**src/rtl/instr_encoder_if.sv**
```systemverilog
// ----------------------------------------------------------------------------
// instr_encoder_if
// Groups the request side (in_*, op_sel, register fields, imm) and the
// response side (out_*, instr, err, enc_count) of the LEGv8 instruction
// encoder into one bundle.
//   master : the agent that issues encode requests and consumes words
//   slave  : the encoder itself
// ----------------------------------------------------------------------------
interface instr_encoder_if;
  // request channel
  logic        in_valid;
  logic        in_ready;
  logic [3:0]  op_sel;
  logic [4:0]  rd;
  logic [4:0]  rn;
  logic [4:0]  rm;
  logic [25:0] imm;
  // response channel
  logic        out_valid;
  logic        out_ready;
  logic [31:0] instr;
  // status
  logic        err;
  logic [15:0] enc_count;

  modport master (
    output in_valid, op_sel, rd, rn, rm, imm, out_ready,
    input  in_ready, out_valid, instr, err, enc_count
  );

  modport slave (
    input  in_valid, op_sel, rd, rn, rm, imm, out_ready,
    output in_ready, out_valid, instr, err, enc_count
  );
endinterface

```
**src/rtl/instr_encoder.sv**
```systemverilog
// ----------------------------------------------------------------------------
// instr_encoder
// Encodes ADD/SUB/AND/ORR (R-type), LDUR/STUR (D-type), CBZ (CB-type) and
// B (B-type) requests into 32-bit LEGv8 words and queues them in a 4-entry
// FIFO toward a ready/valid consumer.
// Ports:
//   clk  : rising-edge clock
//   rst  : synchronous active-high reset
//   bus  : instr_encoder_if.slave
//          in_valid/in_ready  request handshake
//          op_sel, rd, rn, rm, imm  request fields
//          out_valid/out_ready/instr  response handshake, head of FIFO
//          err        one-cycle pulse after accepting an invalid op_sel
//          enc_count  valid words encoded since reset (wraps)
// ----------------------------------------------------------------------------
module instr_encoder (
  input  logic           clk,
  input  logic           rst,
  instr_encoder_if.slave bus
);

  localparam logic [10:0] OPC_ADD  = 11'h458;
  localparam logic [10:0] OPC_SUB  = 11'h658;
  localparam logic [10:0] OPC_AND  = 11'h450;
  localparam logic [10:0] OPC_ORR  = 11'h550;
  localparam logic [10:0] OPC_LDUR = 11'h7C2;
  localparam logic [10:0] OPC_STUR = 11'h7C0;
  localparam logic [7:0]  OPC_CBZ  = 8'hB4;
  localparam logic [5:0]  OPC_B    = 6'h05;

  localparam logic [2:0]  DEPTH    = 3'd4;

  // FIFO storage and bookkeeping
  logic [31:0] r_mem [4];
  logic [1:0]  r_wr_ptr;
  logic [1:0]  r_rd_ptr;
  logic [2:0]  r_count;
  logic        r_err;
  logic [15:0] r_enc_count;

  // combinational helpers
  logic [31:0] w_word;
  logic        w_op_ok;
  logic        w_accept;
  logic        w_push;
  logic        w_pop;
  logic        w_not_empty;

  // --------------------------------------------------------------------------
  // Encoder: pure function of the request fields
  // --------------------------------------------------------------------------
  always_comb begin
    w_word  = 32'h0;
    w_op_ok = 1'b1;
    case (bus.op_sel)
      4'd0: w_word = {OPC_ADD, bus.rm, 6'b0, bus.rn, bus.rd};
      4'd1: w_word = {OPC_SUB, bus.rm, 6'b0, bus.rn, bus.rd};
      4'd2: w_word = {OPC_AND, bus.rm, 6'b0, bus.rn, bus.rd};
      4'd3: w_word = {OPC_ORR, bus.rm, 6'b0, bus.rn, bus.rd};
      4'd4: w_word = {OPC_LDUR, bus.imm[8:0], 2'b00, bus.rn, bus.rd};
      4'd5: w_word = {OPC_STUR, bus.imm[8:0], 2'b00, bus.rn, bus.rd};
      4'd6: w_word = {OPC_CBZ, bus.imm[18:0], bus.rd};
      4'd7: w_word = {OPC_B, bus.imm[25:0]};
      default: begin
        w_word  = 32'h0;
        w_op_ok = 1'b0;
      end
    endcase
  end

  // --------------------------------------------------------------------------
  // Handshakes. in_ready depends only on the occupancy register, so a pop at
  // full does not open the input in the same cycle.
  // --------------------------------------------------------------------------
  assign w_not_empty   = (r_count != 3'd0);
  assign bus.in_ready  = (r_count != DEPTH);
  assign w_accept      = bus.in_valid & bus.in_ready;
  // invalid opcodes complete the handshake but never reach the FIFO
  assign w_push        = w_accept & w_op_ok;
  assign w_pop         = w_not_empty & bus.out_ready;

  // --------------------------------------------------------------------------
  // Pointer / occupancy / status registers
  // --------------------------------------------------------------------------
  always_ff @(posedge clk) begin
    if (rst) begin
      r_wr_ptr    <= 2'd0;
      r_rd_ptr    <= 2'd0;
      r_count     <= 3'd0;
      r_err       <= 1'b0;
      r_enc_count <= 16'd0;
    end else begin
      // 2-bit pointers wrap 3 -> 0 naturally
      if (w_push) r_wr_ptr <= r_wr_ptr + 2'd1;
      if (w_pop)  r_rd_ptr <= r_rd_ptr + 2'd1;

      case ({w_push, w_pop})
        2'b10:   r_count <= r_count + 3'd1;
        2'b01:   r_count <= r_count - 3'd1;
        default: r_count <= r_count;   // idle, or push+pop cancel out
      endcase

      r_err <= w_accept & ~w_op_ok;

      if (w_push) r_enc_count <= r_enc_count + 16'd1;
    end
  end

  // Storage has no reset; stale contents are masked by the empty check below.
  always_ff @(posedge clk) begin
    if (!rst && w_push) r_mem[r_wr_ptr] <= w_word;
  end

  // --------------------------------------------------------------------------
  // Outputs. instr is forced to zero when empty so reset shows a clean word;
  // while non-empty the head only changes on a pop, so it is stable under
  // backpressure.
  // --------------------------------------------------------------------------
  assign bus.out_valid = w_not_empty;
  assign bus.instr     = w_not_empty ? r_mem[r_rd_ptr] : 32'h0;
  assign bus.err       = r_err;
  assign bus.enc_count = r_enc_count;

endmodule

```
**src/flat_wrapper.sv**
```systemverilog
// flat-port wrapper written by rule: the top's interface ports become plain ports
module instr_encoder_flat 
  (clk, rst, bus_in_valid, bus_op_sel, bus_rd, bus_rn, bus_rm, bus_imm, bus_out_ready, bus_in_ready, bus_out_valid, bus_instr, bus_err, bus_enc_count);
  instr_encoder_if bus_i ();
  input  logic clk;
  input  logic rst;
  input wire logic [$bits(bus_i.in_valid)-1:0] bus_in_valid;
  input wire logic [$bits(bus_i.op_sel)-1:0] bus_op_sel;
  input wire logic [$bits(bus_i.rd)-1:0] bus_rd;
  input wire logic [$bits(bus_i.rn)-1:0] bus_rn;
  input wire logic [$bits(bus_i.rm)-1:0] bus_rm;
  input wire logic [$bits(bus_i.imm)-1:0] bus_imm;
  input wire logic [$bits(bus_i.out_ready)-1:0] bus_out_ready;
  output wire logic [$bits(bus_i.in_ready)-1:0] bus_in_ready;
  output wire logic [$bits(bus_i.out_valid)-1:0] bus_out_valid;
  output wire logic [$bits(bus_i.instr)-1:0] bus_instr;
  output wire logic [$bits(bus_i.err)-1:0] bus_err;
  output wire logic [$bits(bus_i.enc_count)-1:0] bus_enc_count;
  assign bus_i.in_valid = bus_in_valid;
  assign bus_i.op_sel = bus_op_sel;
  assign bus_i.rd = bus_rd;
  assign bus_i.rn = bus_rn;
  assign bus_i.rm = bus_rm;
  assign bus_i.imm = bus_imm;
  assign bus_i.out_ready = bus_out_ready;
  assign bus_in_ready = bus_i.in_ready;
  assign bus_out_valid = bus_i.out_valid;
  assign bus_instr = bus_i.instr;
  assign bus_err = bus_i.err;
  assign bus_enc_count = bus_i.enc_count;
  instr_encoder u_core (.clk(clk), .rst(rst), .bus(bus_i));
endmodule
```
**config.mk**
```make
export PLATFORM = ihp-sg13g2
export DESIGN_NAME = instr_encoder_flat
export DESIGN_NICKNAME = d
export VERILOG_FILES = /design/src/rtl/instr_encoder_if.sv /design/src/rtl/instr_encoder.sv /design/src/flat_wrapper.sv
export SDC_FILE = /design/constraint.sdc
export NUM_CORES = 1
export LEC_CHECK = 0
export ABC_AREA = 1
export BUFFER_PORTS_ARGS = -buffer_cell sg13g2_buf_2
export CORE_MARGIN = 20
export CORE_UTILIZATION = 40
export CTS_CLUSTER_SIZE = 5
export DETAILED_ROUTE_END_ITERATION = 10
export PLACE_DENSITY = 0.71
export SLEW_MARGIN = 25
export SYNTH_ARGS = -nofsm -noshare
export SYNTH_HDL_FRONTEND = slang
export SYNTH_SLANG_ARGS = --single-unit
```
**constraint.sdc**
```tcl
create_clock -name clk -period 1.3 [get_ports clk]
set_input_delay 0.065 -clock clk [delete_from_list [all_inputs] [get_ports clk]]
set_output_delay 0.065 -clock clk [all_outputs]
set_load 0.05 [all_outputs]
```
* Word level (Yosys, flattened, before mapping)
Memory sizes are Yosys's and may differ from the RTL's. A register that Yosys moved wholly into a read port is not among the register bits.
Index checks and enable logic that the tools add are counted.
Widths: inputs -> output; s select.
** Cells by class
- $add $sub $neg :: 5
- Equal/unequal tests :: 10
- Muxes and demuxes :: 8
- Bitwise gates (word level) :: 5
- Reductions and logical operators :: 6
** Operators with widths (count)
- $pmux 32 s8 :: 1
- $mux 32 :: 1
- $add 16x1->16 const B :: 1
- $eq 4x3->1 const B :: 4
- $eq 4x2->1 const B :: 2
- $reduce_or 8->1 :: 1
- $pmux 3 s2 :: 1
- $add 2x1->2 const B :: 2
- $and 1x1->1 :: 4
- $eq 4x1->1 const B :: 1
- $logic_not 4->1 :: 1
- $mux 2 :: 2
- $add 3x1->3 const B :: 1
- $mux 1 :: 3
- $ne 3x3->1 const B :: 1
- $reduce_bool 3->1 :: 1
- $sub 3x1->3 const B :: 1
- $eq 2x1->1 const B :: 1
- $eq 2x2->1 const B :: 1
- $reduce_bool 2->1 :: 1
- $logic_and 1x1->1 :: 1
- $logic_not 1->1 :: 1
- $not 1->1 :: 1
** Word-level totals
- Flip-flop bits (word level) :: 24
- RAM bits :: 128
- Input port bits :: 49
- Output and inout port bits :: 51
- Logic and storage cells :: 40
- Memories kept :: 1
** Memory list
- u_core.r_mem :: words 4, width 32, rd ports 1, clocked after memory_dff 1, wr ports 1, line instr_encoder.sv:34 : logic [31:0] r_mem [4];

* Longest topological paths before layout
Gate-level depths: netlist of run 1.
- Depth after elaboration :: 7
- Depth in mapped cells :: 13
- Depth with buffers taken out :: 12

* Worst setup path after synthesis of run 1
OpenSTA, ideal clock, no wires.
- Path kind :: reg2reg
- Start point :: register u_core.r_enc_count[4], in the netlist u_core.bus.enc_count[4]
- End point :: register u_core.r_enc_count[15], in the netlist u_core.bus.enc_count[15]
- Library setup time :: 0.119 ns
- Arrival :: 1.257 ns
- Required time :: 1.181 ns
- Path slack :: -0.076 ns
- Cell stages (with the launch flop) :: 9
- Path buffers :: 0
- Clock period less this slack :: 1.376 ns
- Cells stage by stage :: dfrbpq_1 > nor2b_2 > nand4_1 > nor3_2 > nand3_1 > nor3_2 > nand3_1 > nand2b_2 > nor2b_2
** Between the ends
- Cells in the longest elaborated chain, start to end :: 1
** RTL lines
- from (decl) :: line instr_encoder.sv:39 : logic [15:0] r_enc_count;
- from (signal assigned) :: line instr_encoder.sv:105 : if (w_push) r_enc_count <= r_enc_count + 16'd1;
- $add 16x1->16 :: line instr_encoder.sv:105
Every way passes these cells.
A chain may end at the register's enable or synchronous reset.

* Worst setup path after layout of run 1
- Start point :: register u_core.r_count[0]
- End point :: output port bus_instr[29]
** Between the ends
- Cells in the longest elaborated chain, start to end :: 2
** RTL lines
- from (decl) :: line instr_encoder.sv:37 : logic [2:0] r_count;
- from (signal assigned) :: line instr_encoder.sv:98 : 2'b10: r_count <= r_count + 3'd1;
- from (signal assigned) :: line instr_encoder.sv:99 : 2'b01: r_count <= r_count - 3'd1;
- from (signal assigned) :: line instr_encoder.sv:100 : default: r_count <= r_count;
- $reduce_bool 3->1 :: line instr_encoder.sv:75 : assign w_not_empty = (r_count != 3'd0);
- $mux 32 :: line instr_encoder.sv:120 : assign bus.instr = w_not_empty ? r_mem[r_rd_ptr] : 32'h0;
- to (decl) :: line flat_wrapper.sv:16 : output wire logic [$bits(bus_i.instr)-1:0] bus_instr;
Every way passes these cells.

==> results of run 1 <==
[cell type report]
type / count / area, µm² / share of cell area, %
Sequential cell: 154 / 7560 / 38.6
Inverter: 97 / 557 / 2.85
Tie cell: 154 / 1120 / 5.71
Multi-Input combinational cell: 553 / 5490 / 28.1
Clock inverter: 6 / 32.7 / 0.167
Timing Repair Buffer: 232 / 3310 / 16.9
Clock buffer: 50 / 1510 / 7.72
[cell families after synthesis]
logic type,count (synthesis)
compound gates,271
mux,36
flops,154
buf+inv,151
other cells,1
simple gates,246
[cells in the final DEF, fill, tap and decap left out, drive strengths merged, types with 7 or more instances in the layout]
master	instances
buf	279
tiehi	154
dfrbpq	154
a21oi	127
o21ai	116
inv	103
nand2	87
nor2	77
mux2	36
nor3	25
a22oi	24
nand2b	23
nand3	22
nor2b	7
[power groups by stage]
stage | Sequential (µW) | Combinational (µW) | Clock [µW]
after detailed placement | 8020 | 3890 | 0
after global placement | 8000 | 3840 | 0
after CTS | 7980 | 5340 | 5330
after floorplan | 7960 | 2540 | 0
after global routing | 8050 | 6200 | 5560
final | 7990 | 5780 | 5290
[stage by stage]
stage                     TNS, ns  worst slack (ns)
final                     -0.0122          -0.00557
after global routing        -2.73            -0.113
after CTS                  -0.298           -0.0273
after detailed placement   -0.288           -0.0322
after global placement          0            0.0395
after floorplan                 0            0.0140
[sequential cells by signal, indices dropped and copies added (netlist names), named ones only]
| name | cells |
|---|---|
| u_core.bus.err | 1 |
| u_core.r_rd_ptr | 2 |
| u_core.r_wr_ptr | 2 |
| u_core.r_count | 3 |
| u_core.r_mem | 128 |
| u_core.bus.enc_count | 16 |
[worst max-delay path by stage]
stage / start / endpoint / slack, ns / cells after the start
floorplan: u_core.bus.enc_count[5] / u_core.bus.enc_count[15] / 0.01 / 7
global route: u_core.r_count[0] / bus_instr[22] / -0.11 / 9
detailed placement: u_core.r_count[0] / u_core.r_mem[1][15] / -0.03 / 11
CTS: u_core.r_count[1] / bus_instr[31] / -0.03 / 9
finish: u_core.r_count[0] / bus_instr[29] / -0.006 / 9
global placement: u_core.r_count[0] / u_core.r_mem[1][3] / 0.04 / 10
[repair_timing]
item | in CTS | in global routing
hold buffers | 3 | 0
endpoints found under the setup margin | 84 | 125
pin swaps | 22 | 19
hold endpoints to repair | 2 | 0
cloned | 0 | 0
resized for setup | 155 | 61
setup buffers | 8 | 8
[per-layer routing]
| metal | global-route usage, % | up-vias | share of wire, % |
|---|---|---|---|
| Metal5 | 0 | - | 0.11 |
| Metal4 | 0.344 | 3 | 3.9 |
| Metal3 | 12.4 | 151 | 42 |
| Metal2 | 19.8 | 2975 | 54 |
| Metal1 | - | 3620 | - |
[worst max-delay path: stages, from the launching register on]
cell and delay, ns:
dfrbpq_1 0.18, nor2_2 0.07, buf_2 0.09, inv_2 0.03, nor2_2 0.07, buf_8 0.10
buf_1 0.09, buf_8 0.09, a21oi_2 0.04, buf_8 0.11
==> reports/metrics.yaml, run 1 <==
status: "complete, but fails checks"
violations: "fanout limit, setup timing"
diodes: 0
final_cell_area_um2: 19600
max_cap_viol_count: 0
clkPwrFrac_pct: 27.7
clock-sinks: 154
synth_compound_area_share_pct: 18.3
grt_start_max_net_pins: 17
die_area_um2: 50800
period_minus_slack_ns: 1.31
portBuffers: 99
boundaryPins: 100
timing.final.crit_share_pct: 100
wl_per_cell_um: 24.8
hpwl_um: 23200
metal2Wirelength_um: 16600
yosysTopAreaCell: "dfrbpq_1"
reg2reg_from: "u_core.r_count[0]"
wl_metal3_um: 13100
die_h_um: 225
antenna_found_initial: 0
ys_seq_area_share_pct: 54.9
slew_headroom_pct: 87.8
cts_tree: "built"
hold_end: "u_core.r_mem[1][27]"
fmax_mhz: 766
p_sw_share_pct: 25.8
arrival_ns: 1.24
synth.area.mux_share_pct: 4.75
rows: 48
worstMarginPinSlew_ns: 0.306
synth_comb_area_leader: "compound AO/OA/AOI/OAI gates"
place_inst: 1172
seq_power_share_pct: 41.9
ant_nets: 0
grt_pass1_vias: 6964
synth_area_leaders: "dfrbpq_1 55%, a21oi_1 8.3%, o21ai_1 7.7%"
worst_ir_drop_vdd_mv: 18.8
drive_above_1_share_pct: 26.5
gp_congestion: 0.525
grtUsageTotal_pct: 7.94
timing.rr.end: "u_core.bus.enc_count[14]"
tap_cells: 0
ys.warnings.count: 1
required_ns: 1.24
final-max-slew-violation-count: 0
yosysUniqueCellTypes: 29
power_uw: 19100
r2r_setup_slack_ns: 0.02
drv_fanout: 1
cp-start-kind: "register"
finalSetupViolCount: 3
final_core_util_pct: 58.4
drc: 0
final_nets: 1290
final-hold-violation-count: 0
fin_ws_ns: -0.00557
yosysMostFrequentCell: "dfrbpq_1"
synth_area_per_cell_um2: 16.0
synthCells: 859
cts_max_level: 5
synth_common_cells: "154 x dfrbpq_1, 126 x a21oi_1, 116 x o21ai_1"
min_path_cells: 4
skew_ns: 0.00768
cp_max_fo: 4
synthFlopType: "dfrbpq_1"
grt_first_pass_wirelength_um: 46600
vias: 6749
avgViaCountPerCell: 5.42
n_fill_cell: 1758
reg2regPathDepth: 10
path_clk_slew_ns: 0.03
start_util_pct: 41.0
cts_root_buf: "buf_8"
netlist_area_um2: 13700
min_path_type: "input pin to register"
p_switching_uw: 4910
cts_buffers: 49
power_per_cell_area_nw_per_um2: 974
rsz0062_at_grt: "yes"
clock_path_buffers: 3
drt_iter0_drc: 296
placed_area_um2: 16500
clk_latency_ns: 0.37
layout.cells.non_filler: 1246
p_leak_uw: 1.03
grt-ovfl-total: 0
synth_xor_area_share_pct: 0
core_area_um2: 33500
whs_ns: 0.0184
worstHoldStart: "bus_op_sel[1]"
cell_internal_pwr_uw: 14100
synth_top_cell_area_share_pct: 54.9
comb_power_share_pct: 30.3
area_growth_pct: 42.4
worst_setup_path_end_kind: "output port"
yosys.area_share.simple_pct: 14.7
drt_pass1_iterations: 4
wl_metal4_um: 1200
worstSetupPathType: "register to output port"
fp.dieW_um: 225
wirelength_um: 31000
ys_seq_elements: 154
(Power assumes the default switching activity.)
==> run 2: changes to the inputs <==
--- a/config.mk
+++ b/config.mk
@@ -12,6 +12,7 @@
 export CTS_CLUSTER_SIZE = 5
 export DETAILED_ROUTE_END_ITERATION = 10
 export PLACE_DENSITY = 0.71
+export RECOVER_POWER = 50
 export SLEW_MARGIN = 25
 export SYNTH_ARGS = -nofsm -noshare
 export SYNTH_HDL_FRONTEND = slang
==> run 2 against run 1 <==
Effect of this change:
- the flow still finishes with violations (fanout limit, setup timing)
- combinational power hardly changed
- critical path type unchanged
- non-clock buffer count is the same
- critical path depth did not move
- clock power about the same
- flip-flop and latch count unchanged
- critical endpoint unchanged
- hold slack worse by 0.0047 ns
- sequential share of layout area grew 0.29 points
- highest routed layer is now Metal4
- fmax fell by 0.29%
==> reports/metrics.yaml, run 2 (synthesis results as in run 1) <==
wirelength_um: 31000
area_growth_pct: 41.3
final_nets: 1290
fmax_mhz: 764
clk_latency_ns: 0.37
grt_start_max_net_pins: 17
avgViaCountPerCell: 5.44
drc: 0
gp_congestion: 0.525
path_clk_slew_ns: 0.03
min_path_type: "input pin to register"
portBuffers: 99
drt_pass1_iterations: 5
placed_area_um2: 16500
required_ns: 1.24
drv_fanout: 1
cp-start-kind: "register"
power_per_cell_area_nw_per_um2: 980
fin_ws_ns: -0.00941
grt-ovfl-total: 0
period_minus_slack_ns: 1.31
worst_setup_path_end_kind: "output port"
skew_ns: 0.00811
p_leak_uw: 1.03
drt_iter0_drc: 344
violations: "fanout limit, setup timing"
final-max-slew-violation-count: 0
comb_power_share_pct: 30.3
p_sw_share_pct: 25.8
final_core_util_pct: 57.9
rows: 48
regMostFlops: "u_core.r_mem"
worstSetupPathType: "register to output port"
grt_first_pass_wirelength_um: 46600
grtUsageTotal_pct: 7.94
status: "complete, but fails checks"
final_cell_area_um2: 19400
max_cap_viol_count: 0
grt_pass1_vias: 6964
core_area_um2: 33500
ant_nets: 0
antenna_found_initial: 0
cts_tree: "built"
clkPwrFrac_pct: 27.8
cts_max_level: 5
wl_per_cell_um: 24.9
diodes: 0
arrival_ns: 1.24
fp.dieW_um: 225
largest_reg_flops: 128
start_util_pct: 41.0
cp_max_fo: 4
rsz0062_at_grt: "yes"
timing.final.crit_share_pct: 101
cell_internal_pwr_uw: 14100
seq_power_share_pct: 42.0
die_area_um2: 50800
vias: 6783
final-hold-violation-count: 0
slew_headroom_pct: 87.9
clock_path_buffers: 3
hpwl_um: 23200
finalSetupViolCount: 7
cts_root_buf: "buf_8"
boundaryPins: 100
final_common_cell: "tiehi"
worstMarginPinSlew_ns: 0.303
die_h_um: 225
clock-sinks: 154
cts_buffers: 49
final_cell_mix: "154 x tiehi, 147 x dfrbpq_1, 116 x o21ai_1"
drive_above_1_share_pct: 24.0
tap_cells: 0
p_switching_uw: 4900
worst_ir_drop_vdd_mv: 19.0
==> run 2: cell types whose count changed in the layout (fill, tap and decap cells not counted) <==
cell,delta
buf_1,+22
buf_2,-16
buf_4,-2
buf_8,-4
inv_1,+1
inv_2,-1
nand2_1,+4
nand2_2,-4
nor2_1,+2
nor2_2,-2
nor3_1,+2
nor3_2,-2
==> run 2: through the flow <==
stage	std cells	power (µW)	TNS, ns	hold slack (ns)	setup slack, ns
global placement	1172	11800	0	0.267	0.0395
CTS	1239	18700	-0.298	0.00412	-0.0273
detailed placement	1172	11900	-0.288	0.269	-0.0322
floorplan	1012	10500	0	0.160	0.0140
finish	1246	19000	-0.0331	0.0137	-0.00941
global route	1246	19800	-6.53	0.00426	-0.113
==> run 2: final timing paths <==
check,endpoint,cells after the start,slack [ns],startpoint
hold reg to reg,u_core.r_mem[1][23],2,0.29,u_core.r_mem[1][23]
setup / recovery,bus_instr[29],9,-0.009,u_core.r_count[0]
setup reg to reg,u_core.r_mem[0][21],11,0.01,u_core.r_count[0]
hold / removal,u_core.r_mem[1][27],4,0.01,bus_op_sel[1]
==> run 2: critical path, stage by stage, from the launching register on <==
cell	delay, ns
dfrbpq_1	0.18
nor2_2	0.07
buf_2	0.09
inv_2	0.03
nor2_2	0.07
buf_8	0.10
buf_1	0.09
buf_8	0.09
a21oi_2	0.04
buf_8	0.11
==> run 2: metal layers <==
layer,wire length (µm),up-vias,track usage [%]
Metal5,0,-,0
Metal4,1260,0,0.344
Metal3,13200,161,12.4
Metal2,16500,3001,19.8
Metal1,-,3621,-
==> run 2: timing repair <==
| action | CTS | global route |
|---|---|---|
| endpoints found under the hold margin | 2 | 0 |
| hold buffers | 3 | 0 |
| cloned | 0 | 0 |
| endpoints found under the setup margin | 84 | 125 |
| setup buffers | 8 | 8 |
| pin swaps | 22 | 19 |
| gates resized for setup | 155 | 61 |
==> run 2: cell type report <==
class / count / area (µm²)
Tie cell: 154 / 1120
Inverter: 97 / 555
Fill cell: 1778 / 14100
Multi-Input combinational cell: 553 / 5460
Sequential cell: 154 / 7560
Clock buffer: 50 / 1510
Timing Repair Buffer: 232 / 3200
Clock inverter: 6 / 32.7
==> run 2: power groups by stage <==
stage / combinational (µW) / sequential (µW) / clock (µW)
floorplan: 2540 / 7960 / 0
global placement: 3840 / 8000 / 0
detailed placement: 3890 / 8020 / 0
CTS: 5340 / 7980 / 5330
global route: 6180 / 8040 / 5560
finish: 5760 / 7990 / 5290
==> run 3: changes to the inputs <==
--- a/config.mk
+++ b/config.mk
@@ -8,11 +8,11 @@
 export ABC_AREA = 1
 export BUFFER_PORTS_ARGS = -buffer_cell sg13g2_buf_2
 export CORE_MARGIN = 20
-export CORE_UTILIZATION = 40
+export CORE_UTILIZATION = 58
 export CTS_CLUSTER_SIZE = 5
 export DETAILED_ROUTE_END_ITERATION = 10
-export PLACE_DENSITY = 0.71
-export RECOVER_POWER = 50
+export PLACE_DENSITY = 0.93
+export RECOVER_POWER = 100
 export SLEW_MARGIN = 25
 export SYNTH_ARGS = -nofsm -noshare
 export SYNTH_HDL_FRONTEND = slang
==> run 3 against run 2 <==
Effect of this change:
- the flow still finishes with violations (fanout limit, setup timing)
- clock skew grew 0.012 ns
- hold slack gained 0.030 ns
- power grew 6.1%
- cell area grew 4.7%
- clock power grew 4.9%
- clock-buffer cell count grew 1
- sequential share of layout area shrank 1.7 points
- via count grew 31%
- die area shrank 26%
- fmax shrank 17%
- non-clock buffer count grew 15
- sequential power grew 2%
- highest routed layer is now Metal5
==> reports/metrics.yaml, run 3 (synthesis results as in run 1) <==
required_ns: 1.52
layout.cells.non_filler: 1262
cp_max_fo: 7
drv_fanout: 1
cts_buffers: 49
drt_pass1_iterations: 5
fp.dieW_um: 194
gp_congestion: 0.500
timing.final.crit_share_pct: 121
drc: 0
final_common_cell: "tiehi"
violations: "fanout limit, setup timing"
antenna_found_initial: 0
grtUsageTotal_pct: 14.3
final_core_util_pct: 87.6
final-hold-violation-count: 0
clock_path_buffers: 3
largest_reg_flops: 128
final_nets: 1305
p_leak_uw: 0.424
die_area_um2: 37600
worst_setup_path_end_kind: "register"
cts_tree: "built"
grt-ovfl-total: 0
final-max-slew-violation-count: 0
status: "complete, but fails checks"
final_cell_mix: "154 x tiehi, 145 x dfrbpq_1, 116 x o21ai_1"
worst_ir_drop_vdd_mv: 17.0
boundaryPins: 100
clock-sinks: 154
period_minus_slack_ns: 1.57
cts_root_buf: "buf_8"
diodes: 0
worstSetupPathType: "register to register"
wl_per_cell_um: 38.3
slew_headroom_pct: 86.4
portBuffers: 99
clk_latency_ns: 0.39
rows: 40
path_clk_slew_ns: 0.03
regMostFlops: "u_core.r_mem"
whs_ns: 0.0439
power_per_cell_area_nw_per_um2: 993
drive_above_1_share_pct: 28.8
die_h_um: 194
min_path_type: "input pin to register"
vias: 8910
rsz0062_at_grt: "yes"
fmax_mhz: 636
drt_iter0_drc: 1068
grt_pass1_vias: 7884
start_util_pct: 59.2
ant_nets: 0
grt_first_pass_wirelength_um: 59300
grt_start_max_net_pins: 17
cts_max_level: 5
core_area_um2: 23200
tap_cells: 0
hpwl_um: 22600
fin_ws_ns: -0.272
cp-start-kind: "register"
place_inst: 1163
arrival_ns: 1.80
worstMarginPinSlew_ns: 0.342
dp_slack_ns: -0.0175
area_growth_pct: 48.0
wirelength_um: 48300
finalSetupViolCount: 173
max_cap_viol_count: 0
avgViaCountPerCell: 7.06
skew_ns: 0.0204
run 3: changes by cell type in the layout (fill, tap and decap cells not counted), moves of 9 or more:
cell and delta:
nand2_2 +12, buf_2 -9, nor2_1 -10, nand2_1 -12
a21oi_2 +17, buf_8 +12, buf_16 +10, a21oi_1 -17
nor2_2 +10
run 3: worst paths after layout:
check,endpoint,slack [ns],start,depth (start not counted)
worst min-delay path,u_core.bus.enc_count[5],0.04,rst,3
worst max register to register,u_core.r_mem[1][26],-0.27,u_core.r_count[0],11
worst min register to register,u_core.r_mem[1][4],0.30,u_core.r_mem[1][4],2
worst max-delay path,u_core.r_mem[1][26],-0.27,u_core.r_count[0],11
run 3: repair_timing:
item                       4_1_cts  5_1_grt
pin swaps                       14       46
hold buffers                     3        1
setup endpoints to repair       81      174
resized for setup              169      148
hold endpoints to repair         2        1
setup buffers                   12       30
run 3: cell type report:
cell class	count	area, µm²
clock buffer	51	1520
clock inverter	6	32.7
fill	572	2890
inverter	97	581
multi-input combinational	553	5670
sequential	154	7560
tie	154	1120
timing repair buffer	247	3860
run 3: per-stage QoR:
stage | power (µW) | TNS (ns) | instance area [µm²]
final | 20200 | -18.28 | 20300
after global routing | 20700 | -23.84 | 20300
after CTS | 19000 | -0.806 | 19200
after floorplan | 10500 | 0 | 14900
after global placement | 11600 | 0 | 16400
after detailed placement | 11800 | -0.0175 | 16400
run 3: power breakdown:
| group | total (µW) | switching, µW | internal (µW) |
|---|---|---|---|
| clock | 5550 | 1860 | 3690 |
| combinational | 6530 | 3680 | 2850 |
| sequential | 8120 | 392 | 7730 |
| total | 20200 | 5940 | 14300 |
run 3: routing by layer:
layer   track usage (%)  up-vias  wire length [µm]
Metal1                -     3642                 -
Metal3             18.1     1040             16600
Metal5           0.0284        -               241
Metal2             38.1     4181             22200
Metal4             3.71       47              9310
run 3: critical path, cell delays in order (launching register included):
cell      delay, ns
dfrbpq_2       0.19
nor2_1         0.06
a21oi_1        0.16
nand2_2        0.14
nor2_2         0.10
inv_2          0.06
nor2_2         0.12
nand2_2        0.10
buf_8          0.12
buf_16         0.09
buf_2          0.11
o21ai_1        0.17
